$ cat config.mk
export PLATFORM = ihp-sg13g2
export DESIGN_NAME = mux32_rr_arbiter
export DESIGN_NICKNAME = d
export VERILOG_FILES = /design/src/rtl/mux32_rr_arbiter.sv
export SDC_FILE = /design/constraint.sdc
export NUM_CORES = 1
export LEC_CHECK = 0
export BUFFER_PORTS_ARGS = -buffer_cell sg13g2_buf_2
export CORE_MARGIN = 25
export CORE_UTILIZATION = 40
export DETAILED_ROUTE_END_ITERATION = 10
export GPL_ROUTABILITY_DRIVEN = 0
export PLACE_DENSITY = 0.65
export SKIP_CTS_REPAIR_TIMING = 1
export SLEW_MARGIN = 20
export SYNTH_ARGS = -nofsm -noshare
export SYNTH_HDL_FRONTEND = slang
export SYNTH_SLANG_ARGS = --single-unit
$ cat constraint.sdc
create_clock -name clk -period 2.85 [get_ports clk]
set_input_delay 0.4275 -clock clk [delete_from_list [all_inputs] [get_ports clk]]
set_output_delay 0.4275 -clock clk [all_outputs]
set_load 0.03 [all_outputs]
$ cat src/rtl/mux32_rr_arbiter.sv
// mux32_rr_arbiter: round-robin owner selection for a shared 32:1 mux with bounded tenure
//   clk         - rising-edge clock
//   rst         - asynchronous active-high reset
//   en          - allows a new grant to be issued from IDLE
//   req[31:0]   - per-requester request lines
//   done        - current owner releases the grant
//   sel[4:0]    - registered index of the current (or last) owner
//   grant[31:0] - one-hot owner vector, zero when no owner
//   grant_valid - a grant is held
//   timeout     - one-cycle pulse after a grant is revoked by HOLD_MAX expiry
module mux32_rr_arbiter #(
    parameter int HOLD_MAX = 16
) (
    input  logic        clk,
    input  logic        rst,
    input  logic        en,
    input  logic [31:0] req,
    input  logic        done,
    output logic [4:0]  sel,
    output logic [31:0] grant,
    output logic        grant_valid,
    output logic        timeout
);
    typedef enum logic {IDLE, OWN} state_t;
    state_t      r_state, w_state_nxt;
    logic [4:0]  r_sel, r_ptr, w_sel_nxt, w_ptr_nxt, w_win;
    logic [7:0]  r_cnt, w_cnt_nxt;
    logic        r_timeout, w_timeout_nxt, w_found, w_expire;
    // Scan from ptr+1 upward; the 5-bit add wraps 31->0 and k=32 lands on ptr itself,
    // so the previous owner is considered last.
    always_comb begin
        w_win   = r_ptr;
        w_found = 1'b0;
        for (int k = 1; k <= 32; k++) begin
            if (!w_found && req[r_ptr + 5'(k)]) begin
                w_win   = r_ptr + 5'(k);
                w_found = 1'b1;
            end
        end
    end
    assign w_expire = r_cnt == 8'(HOLD_MAX);
    always_comb begin
        w_state_nxt   = r_state;
        w_sel_nxt     = r_sel;
        w_ptr_nxt     = r_ptr;
        w_cnt_nxt     = r_cnt;
        w_timeout_nxt = 1'b0;
        if (r_state == IDLE) begin
            if (en && w_found) begin
                w_state_nxt = OWN;
                w_sel_nxt   = w_win;
                w_ptr_nxt   = w_win;
                w_cnt_nxt   = 8'd1;
            end
        end else if (done || !req[r_sel] || w_expire) begin
            // done wins over expiry, so timeout only fires for a pure expiry exit
            w_state_nxt   = IDLE;
            w_timeout_nxt = !done && req[r_sel] && w_expire;
        end else begin
            w_cnt_nxt = r_cnt + 8'd1;
        end
    end
    always_ff @(posedge clk or posedge rst) begin
        if (rst) begin
            r_state   <= IDLE;
            r_sel     <= 5'd0;
            r_ptr     <= 5'd31;
            r_cnt     <= 8'd0;
            r_timeout <= 1'b0;
        end else begin
            r_state   <= w_state_nxt;
            r_sel     <= w_sel_nxt;
            r_ptr     <= w_ptr_nxt;
            r_cnt     <= w_cnt_nxt;
            r_timeout <= w_timeout_nxt;
        end
    end
    assign sel         = r_sel;
    assign grant_valid = r_state == OWN;
    assign grant       = grant_valid ? 32'd1 << r_sel : 32'd0;
    assign timeout     = r_timeout;
endmodule
After elaboration in Yosys (flattened, before gate mapping)
Index checks and enable logic that the tools add are counted.
{"block": "op_classes", "add_sub_neg": 32, "order_cmp": 33, "eq_ne": 2, "shifts": 1, "mux": 139, "bitwise_logic": 1, "n_reduce_logical": 72}
{"op": "5-bit by 6-bit < comparator with 1-bit output, second input constant", "count": 33}
{"op": "1-bit binary-select mux with 5-bit select", "count": 33}
{"op": "5-bit 2-to-1 mux", "count": 32}
{"op": "5-bit adder, second input constant", "count": 16}
{"op": "1-bit 2-to-1 mux", "count": 70}
{"op": "5-bit by 4-bit adder with 5-bit output, second input constant", "count": 8}
{"op": "1-bit logical AND", "count": 34}
{"op": "1-bit logical NOT", "count": 33}
{"op": "32-bit 2-to-1 mux", "count": 1}
{"op": "1-bit by 5-bit << shifter with 32-bit output, first input constant", "count": 1}
{"op": "8-bit 2-to-1 mux", "count": 3}
{"op": "5-bit by 3-bit adder with 5-bit output, second input constant", "count": 4}
{"op": "5-bit by 2-bit adder with 5-bit output, second input constant", "count": 2}
{"op": "8-bit by 1-bit adder with 8-bit output, second input constant", "count": 1}
{"op": "8-bit by 5-bit == test with 1-bit output, second input constant", "count": 1}
{"op": "5-bit by 1-bit adder with 5-bit output, second input constant", "count": 1}
{"op": "2-bit AND reduction", "count": 2}
{"op": "1-bit logical OR", "count": 2}
{"op": "2-bit inequality test, second input constant", "count": 1}
{"op": "2-bit nonzero test", "count": 1}
{"op": "1-bit NOT", "count": 1}
{"block": "word_totals", "reg_bits": 20, "inputBits": 36, "output_inout_bits": 39, "elab_cells": 285}

Depth between registers and ports, before layout
Gate-level depths: netlist of the first run.
{"block": "depth", "ltp_word": 100, "mapped_depth": 21, "mapped_depth_nobuf": 12}

Worst setup path before layout of the first run
Ideal clock, no wire load.
{"block": "synth_path", "path_type": "input to register", "startpoint": "input port req[20]", "endpoint": "register r_sel[3] (netlist: sel[3])", "setup_ns": 0.116, "t_arrival_ns": 2.464, "t_required_ns": 2.734, "setup_slack_ns": 0.270, "cell_stages": 18, "path_buffers": 6, "path_cell_list": "buf_1 > mux2_1 > mux2_1 > buf_1 > mux2_1 > mux4_1 > buf_1 > or4_1 > buf_4 > nor3_2 > and3_1 > buf_8 > and2_2 > buf_8 > nand2b_2 > and4_1 > a221oi_1 > or2_1"}
{"block": "synth_via", "elab_chain_len": 98, "elab_cells_between_ends": 192, "classes_between": "mux (128); reduce/logical (64)"}
{"element": "from (decl)", "line": "17", "source": "input logic [31:0] req,"}
{"element": "1-bit binary-select mux with 5-bit select", "line": "35", "source": "if (!w_found && req[r_ptr + 5'(k)]) begin"}
{"element": "1-bit 2-to-1 mux (not written as such)", "line": "35"}
{"element": "1-bit 2-to-1 mux", "line": "35"}
{"element": "1-bit logical NOT", "line": "35"}
{"element": "1-bit logical AND", "line": "35"}
{"element": "1-bit 2-to-1 mux", "line": "35"}
{"element": "1-bit logical NOT", "line": "35"}
{"element": "1-bit logical AND", "line": "35"}
{"element": "[82 not listed]"}
{"element": "1-bit logical NOT", "line": "35"}
{"element": "1-bit logical AND", "line": "35"}
{"element": "1-bit 2-to-1 mux", "line": "35"}
{"element": "1-bit logical NOT", "line": "35"}
{"element": "1-bit logical AND", "line": "35"}
{"element": "1-bit 2-to-1 mux", "line": "35"}
{"element": "1-bit logical AND", "line": "49", "source": "if (en && w_found) begin"}
{"element": "2-bit AND reduction (no source line)"}
{"element": "to (signal assigned)", "line": "72", "source": "r_sel <= w_sel_nxt;"}
{"element": "to (decl)", "line": "26", "source": "logic [4:0] r_sel, r_ptr, w_sel_nxt, w_ptr_nxt, w_win;"}
Several ways; a longest one is shown, not always the timed one. The select of a mux whose other input is x is not followed.
A chain may end at the register's enable or synchronous reset.

Final worst setup path of the first run
{"block": "layout_path", "startpoint": "register r_ptr[2]", "endpoint": "register r_sel[4] (netlist: sel[4])"}
{"block": "layout_via", "elab_chain_len": 99, "elab_cells_between_ends": 223, "classes_between": "add/sub (31); mux (128); reduce/logical (64)"}
{"element": "from (decl)", "line": "26"}
{"element": "from (signal assigned)", "line": "73", "source": "r_ptr <= w_ptr_nxt;"}
{"element": "5-bit by 1-bit adder with 5-bit output", "line": "35, 36"}
{"element": "1-bit binary-select mux with 5-bit select", "line": "35"}
{"element": "1-bit 2-to-1 mux (not written as such)", "line": "35"}
{"element": "1-bit 2-to-1 mux", "line": "35"}
{"element": "1-bit logical NOT", "line": "35"}
{"element": "1-bit logical AND", "line": "35"}
{"element": "1-bit 2-to-1 mux", "line": "35"}
{"element": "1-bit logical NOT", "line": "35"}
{"element": "[83 not listed]"}
{"element": "1-bit logical NOT", "line": "35"}
{"element": "1-bit logical AND", "line": "35"}
{"element": "1-bit 2-to-1 mux", "line": "35"}
{"element": "1-bit logical NOT", "line": "35"}
{"element": "1-bit logical AND", "line": "35"}
{"element": "1-bit 2-to-1 mux", "line": "35"}
{"element": "1-bit logical AND", "line": "49"}
{"element": "2-bit AND reduction (no source line)"}
Several ways; a longest one is shown, not always the timed one. The select of a mux whose other input is x is not followed.

==> results.md, run 1 <==
- The full die area is between 0.06 and 0.07 mm².
- During tapcell insertion the tool placed 0 well taps.
- In this run the most critical hold path is launched from r_cnt[4].
- The synthesis-to-layout area growth is 7.45%.
- between 70 and 80 I/O pins were placed.
- The total overflow left after global routing is 0.
- The pin count of the biggest net entering global routing is 9.
- TritonCTS built the clock tree.
- After detailed routing, the wire length on Metal2 is between 20,000 and 25,000 µm.
- Sequential elements use between 6 and 7% of the synthesized area.
- Derived from the worst setup path, the maximum achievable clock frequency is between 300 and 400 MHz.
- The worst hold path terminates at r_cnt[4].
- Across all layers, the routed design uses roughly 10,000 vias.
- The setup check on the worst reg-to-reg path leaves a slack of between 60 and 70 ps.
- The distinct cell type count after synthesis is 42.
- The wire length of the first global-routing pass is 71,800 µm.
- The routed wire length on Metal4 is 5550 µm.
- The setup path with the least slack is of type reg -> reg.
- The tightest min-delay check is of the reg -> reg type.
- The biggest area contributor in the post-synthesis netlist is mux4_1.
- In the post-synthesis netlist, the biggest area contributors are mux4_1, mux2_1, dfrbpq_1.
- Headroom to the max-slew limit came out at between 80% and 90%.
- The worst hold path was traced through 2 stages.
- Measured along the y axis, the die boundary spans ~250 µm.
- The measured slew at the worst slew-check pin is just under 400 ps.
- Of the cells placed in the final design, the portion with a size suffix greater than 1 is between 10% and 20%.
- The count of endpoints failing hold in the final timing report is 0.
- The startpoint identified for the worst register-to-register timing path is r_ptr[2].
- The number of I/O port buffers is 74.
- The area share of the leading cell type in the synthesized netlist is 25.6%.
- The net count reported at finish is ~1,300.
- Summed over all layers, the routed wires come to around 50,000 µm.
- The first detailed-routing pass took 5 iterations.
- The HPWL after detailed placement is 42,600 µm.
- The length in cells of the worst reg-to-reg path is 15.
- The wire length per cell after detailed routing is about 38 µm.
- In the routed layout, each cell is associated on average with a via count of approximately 7.7.
- The number of rows created at floorplan is 52.
- The number of inserted diodes is 0.
- In this run the mean area of a mapped cell was between 10 and 15 µm².
- The core region is slightly below 0.04 mm².
- For this run, the number of Yosys warnings is 1.
- The required time at the endpoint of the critical path is about 2900 ps.
- At the worst endpoint, the arrival time is approximately 2800 ps.
- The flow ran to the end, and the final reports show no timing, DRC or antenna violations.
- The number of routed nets with antenna violations is 0.
- The cell sitting at the root of the clock tree is a buf_8.
- The setup-violating endpoint count in the final report is 0.
- The summed area of non-filler cells in the final layout is 0.0173 mm².
- The highest net fanout along the worst path is 8.
- The global-route usage over all layers is between 10% and 20%.
- Synthesis produced a netlist whose cell count is approximately 1,100.
- The worst setup path is launched from a register.
- The initial utilization of the core area, before any placement, comes to between 40% and 50%.
- In this run, the number of DRC markers left after iteration 0 of detailed routing was between 800 and 900.
- The clock drives 20 sinks.
- The part of the cycle the worst path needs is between 90 and 100%.
- The DRC violation count after routing is 0.
- The count of pins over their slew limit is 0.
- The number of clock buffers inserted by TritonCTS is 5.
- The endpoint class of the critical path is a register.
- The area after detailed placement is between 0.015 and 0.02 mm².
- The worst register-to-register path ends at sel[4].
- The max-fanout violation count was 0.
- The number of levels the H-tree was split into is 2.
- The die is ~250 µm wide.
- The number of nets handed over by synthesis was roughly 1,200.
- The smallest clock period supported by the final layout is computed as 2780 ps.
- The count of max-cap constraint violations is 0.
- After clock tree synthesis, the clock-pin slew on the worst setup and hold paths is approximately 30 ps.
- The via count of the first global-routing pass was 9,547.
- The flip-flop and latch count after synthesis is 20.
- The sum of Metal3 wire segment lengths after detailed routing is ~22,000 µm.
- In this run the cell area of the synthesized design comes to between 0.015 and 0.02 mm².
- The number of antenna violations at the first check in global routing is 0.
- The maximum buffer depth of the clock tree is 2.
- The worst-case clock skew is roughly 3.2 ps.
- The source-to-sink clock delay at the later pin of the worst-skew pair is ~140 ps.
-- how the worst max path moves through the flow --
stage	startpoint	to
6_report	r_ptr[2]	sel[4]
5_1_grt	r_ptr[0]	sel[1]
4_1_cts	r_ptr[3]	sel[3]
3_5_place_dp	r_ptr[3]	sel[3]
3_3_place_gp	r_ptr[3]	sel[3]
2_1_floorplan	req[20]	sel[3]
-- worst max-delay path, stage by stage (launching register included) --
cell      delay [ps]
dfrbpq_2         200
buf_2            150
nor2_2           180
xnor2_1          290
mux4_1           330
mux2_1           150
or4_1            250
nor3_2           170
nand4_1          210
buf_4            150
nor3_2           100
nor3_2           100
buf_1            130
nand2_1           60
a21oi_1           60
nor2_1           120
-- cell families (layout without fill, tap and decap cells) --
kind of cell    count (synthesis)  in the layout  share of synthesized area [%]
mux                           254            254                           42.0
xor+xnor                       32             32                           2.88
flops                          20             20                           6.08
buf+inv                       264            412                           15.6
compound gates                183            183                           11.9
simple gates                  395            395                           21.6
-- flip-flops by register name, summed over array words and instances (netlist names) --
signal       cells
sel              5
r_cnt            8
r_ptr            5
grant_valid      1
timeout          1
-- cell usage after synthesis (all sizes together) --
master    n
or4       2
mux4    108
buf     204
inv      60
xor2      3
nor4     15
and4      8
nor2b    20
or2      17
o21ai    52
nand3b    5
nand2    75
a21oi    51
nor3     21
or3       5
and2     27
a221oi   23
nand3    33
a22oi    45
xnor2    29
mux2    146
nor2    124
dfrbpq   20
and3     10
a21o     12
nand2b   17
nand4    16
-- layout by cell type, fill, tap and decap left out, types with 17 or more instances in the layout --
cell type / instances
buf_8: 22
buf_2: 116
buf_1: 195
nor2b_1: 18
a221oi_1: 23
a22oi_1: 45
buf_4: 19
mux4_1: 108
a21oi_1: 50
o21ai_1: 52
mux2_1: 130
and2_1: 24
xnor2_1: 29
or2_1: 17
nand2_1: 72
nand3_1: 33
inv_1: 56
nor2_1: 119
-- stage by stage --
stage,utilization [%],cells,setup slack [ps],TNS (ps),hold WS (ps)
after floorplan,-,1148,270,0,298
after global placement,42.5,1260,-108,-589,312
after detailed placement,42.5,1260,-155,-1040,316
after CTS,42.8,1265,-169,-1250,325
after global routing,44.0,1296,-73.6,-334,354
final,44.0,1296,68.1,0,320
-- cell type report --
cell class | count | area, µm²
Clock buffer | 5 | 118
Timing Repair Buffer | 347 | 3140
Sequential cell | 20 | 987
Inverter | 60 | 337
Fill cell | 2440 | 22000
Multi-Input combinational cell | 864 | 12700
-- layer usage --
| layer | global-route usage (%) | part of all wire [%] |
|---|---|---|
| Metal2 | 23.6 | 44 |
| Metal4 | 1.24 | 11 |
| Metal3 | 16.2 | 45 |
| Metal5 | 0.0834 | 0.42 |
Power of run 1 is not shown: default switching activity piles up to over one toggle a cycle in this logic, so the estimate is an artifact.
==> inputs of run 2 (changes only) <==
--- a/config.mk
+++ b/config.mk
@@ -5,9 +5,10 @@
 export SDC_FILE = /design/constraint.sdc
 export NUM_CORES = 1
 export LEC_CHECK = 0
-export BUFFER_PORTS_ARGS = -buffer_cell sg13g2_buf_2
+export BUFFER_PORTS_ARGS = -buffer_cell sg13g2_buf_4
 export CORE_MARGIN = 25
 export CORE_UTILIZATION = 40
+export CTS_CLUSTER_DIAMETER = 120
 export DETAILED_ROUTE_END_ITERATION = 10
 export GPL_ROUTABILITY_DRIVEN = 0
 export PLACE_DENSITY = 0.65
==> run 2 against run 1 <==
Net effect:
- first-iteration DRC count is 0.68% lower
- via count is 0.78% lower
- sequential cell count is the same
- largest cell class unchanged
- register-to-register slack got worse by 40 ps
- maximum frequency decreased by 1.5%
- clock skew decreased by 2.0 ps
- non-clock buffer count increased by 12
- critical path type unchanged
- sequential share of layout area fell by 0.18 points
- global-route usage rose by 0.061 points
- design area rose by 2.9%
- cell count up 0.93%
- setup slack got worse by 43 ps
==> results.md, run 2 (synthesis results as in run 1) <==
- The wire length of the first global-routing pass was 72,100 µm (+0.36%).
- The vertical extent of the die was 251 µm (unchanged).
- The count of non-filler cells in the finished layout is 1,308 (+0.93%).
- The highest net fanout along the worst path is 8 (unchanged).
- The source-to-sink clock delay at the later pin of the worst-skew pair is 140 ps (about the same).
- The flow ran to the end, and the final reports show no timing, DRC or antenna violations.
- The leftover overflow at the end of global routing is 0 (unchanged).
- The count of max-cap constraint violations came to 0 (unchanged).
- For this design, the slowest cell found on the critical path is mux4_1.
- The data arrival at the endpoint of the critical path came to 2850 ps (+70 ps).
- The most common cell after layout, fill and taps aside is buf_1.
- The shortest period the worst path allows is 2830 ps (+43.2 ps).
- The full die area is 0.0628 mm² (unchanged).
- The core outline area is 0.0393 mm² (unchanged).
- The CTS tree is built.
- The count of endpoints failing hold in the final timing report is 0 (unchanged).
- The fill cell total of the finished layout was 2,449 (+0.37%).
- STA classifies the critical path endpoint as a register.
- The sum of routed wire length over all layers is 50,000 µm (+0.67%).
- The post-route setup TNS is 0 ps (unchanged).
- Tracing the worst setup path back leads to its startpoint at r_ptr[0].
- The count of boundary I/O pins is 75 (unchanged).
- The length in cells of the worst reg-to-reg path was 17 (+2).
- Setup repair after global routing could not meet its margin everywhere.
- The via density per instance was 7.59 (-1.7%).
- The highest cell delay on the worst timing path is 270 ps (-60 ps).
- The tree is rooted in a buf_8.
- The initial cell density of the core came to 40.9% (unchanged).
- The area used by multi-input combinational logic was 0.0127 mm² (-0.20%).
- The worst-case clock skew was 1.19 ps (-2.01 ps).
- The clock sink count is 20 (unchanged).
- The sum of Metal3 wire segment lengths after detailed routing is 22,600 µm (+1.3%).
- The count of pins over their slew limit is 0 (unchanged).
- The tap cell instance count is 0 (unchanged).
- The count of buffer and inverter cells on the critical path came to 5 (+2).
- The worst-case headroom to the max-slew limit is 84.1% (-0.56 points).
- The part of the cycle the worst path needs came to 99.1% (+1.5 points).
- The pin count of the biggest net entering global routing was 9 (unchanged).
- The required time at the endpoint of the critical path came to 2880 ps (+30 ps).
- The routed wire length on Metal4 came to 4990 µm (-10%).
- The area taken by flip-flops and latches is 983 µm² (-0.37%).
- The family with the most delay on the worst path is multiplexers.
- Traced cell by cell, the critical path runs through buf_8 > buf_8 > buf_8 > mux2_2 > mux2_2 > mux2_1 > mux4_1 > or4_1 > buf_2 > nor2_2 > and4_2 > nand3_1 > nand3_1 > o21ai_1 > a221oi_1 > buf_1 > or2_1.
- The max-fanout violation count was 0 (unchanged).
- The number of clock buffers inserted by TritonCTS came to 5 (unchanged).
- The worst-case register-to-register setup slack is 20 ps (-40 ps).
- The logic depth of the worst setup path including buffers is 17 (+2).
- The layout cell share with drive strength beyond 1 was 16.1% (-0.15 points).
- The tightest min-delay check is of the reg -> reg type.
- In this run the critical register-to-register path is captured at sel[2].
- The net count reported at finish is 1,346 (+0.90%).
- The DRC violation count after routing is 0 (unchanged).
- The measured slew at the worst slew-check pin is 400 ps (+14.1 ps).
- STA classifies the critical path startpoint as a register.
- The horizontal die dimension is 251 µm (unchanged).
- The number of flip-flops in the largest register is 8 (unchanged).
- The setup-violating endpoint count in the final report was 0 (unchanged).
- r_cnt holds more flip-flops than any other register.
- The HPWL after detailed placement is 42,600 µm (+0.12%).
- The number of levels the H-tree was split into is 2 (unchanged).
- The placed cell count is 1,268 (+0.63%).
- The termination of the worst setup path is sel[2].
- The wire length per cell after detailed routing was 38.2 µm (-0.26%).
- The critical path class is reg -> reg.
- The maximum buffer depth of the clock tree is 2 (unchanged).
- The starting DRC count in detailed routing is 874 (-0.68%).
- The highest clock rate came to 354 MHz (-1.5%).
- The startpoint identified for the worst register-to-register timing path is r_ptr[0].
- The global-route usage over all layers is 10.1% (+0.061 points).
- The post-route Metal2 wirelength came to 22,300 µm (+2.8%).
- The via count of the first global-routing pass was 9,527 (-0.21%).
- The synthesis-to-layout area growth is 10.6%.
- In the layout the commonest cells are buf_1, mux2_1, nor2_1.
- The library cell appearing most often on the critical path is buf_8.
- The utilization after layout is 45.3% (+1.3 points).
- The detailed-router iteration count before antenna repair is 5 (unchanged).
- The clock-pin slew of the registers on the worst-case setup and hold paths came to 30 ps (about the same).
- The total number of vias is 9,929 (-0.78%).
- The number of inserted diodes is 0 (unchanged).
- The number of antenna violations at the first check in global routing is 0 (unchanged).
- The number of rows created at floorplan is 52 (unchanged).
- The smallest hold slack is 319 ps (-1.51 ps).
- The number of routed nets with antenna violations was 0 (unchanged).
- The number of I/O port buffers came to 74 (unchanged).
## run 2: cell types whose count changed in the layout (fill, tap and decap cells not counted), sizes merged
cell / delta
buf: +12
## run 2: layout make-up
class                      instances  area share (%)
clock buffer                       5           0.662
inverter                          60            1.90
multi-input combinational        864            71.3
sequential                        20            5.52
timing repair buffer             359            20.6
## run 2: worst min-delay path by stage
stage	from	to	slack [ps]	cells after the start
global route	r_cnt[4]	r_cnt[4]	340	2
detailed placement	r_cnt[4]	r_cnt[4]	320	2
CTS	r_cnt[4]	r_cnt[4]	320	2
global placement	r_cnt[4]	r_cnt[4]	310	2
finish	r_cnt[4]	r_cnt[4]	320	2
floorplan	r_cnt[4]	r_cnt[4]	300	2
## run 2: metal layers
| metal | vias up | GRT usage (%) | part of all wire (%) |
|---|---|---|---|
| Metal5 | - | 0.0834 | 0.41 |
| Metal4 | 19 | 0.910 | 10 |
| Metal3 | 608 | 16.3 | 45 |
| Metal2 | 4737 | 24.1 | 44 |
| Metal1 | 4565 | - | - |
## run 2: per-stage QoR
stage	setup slack [ps]	cell area, µm²
after global placement	-84.6	17200
final	24.9	17800
after global routing	-53.1	17800
after floorplan	270	16100
after CTS	-90.3	17300
after detailed placement	-67.5	17200
## run 2: worst min-delay path: cells and delay by family, from the launching register on
kind	cells	cell delay [ps]
AND/OR/NAND/NOR	1	30
XOR/XNOR	1	80
flip-flops	1	180
Power of run 2 is left out for the same reason.
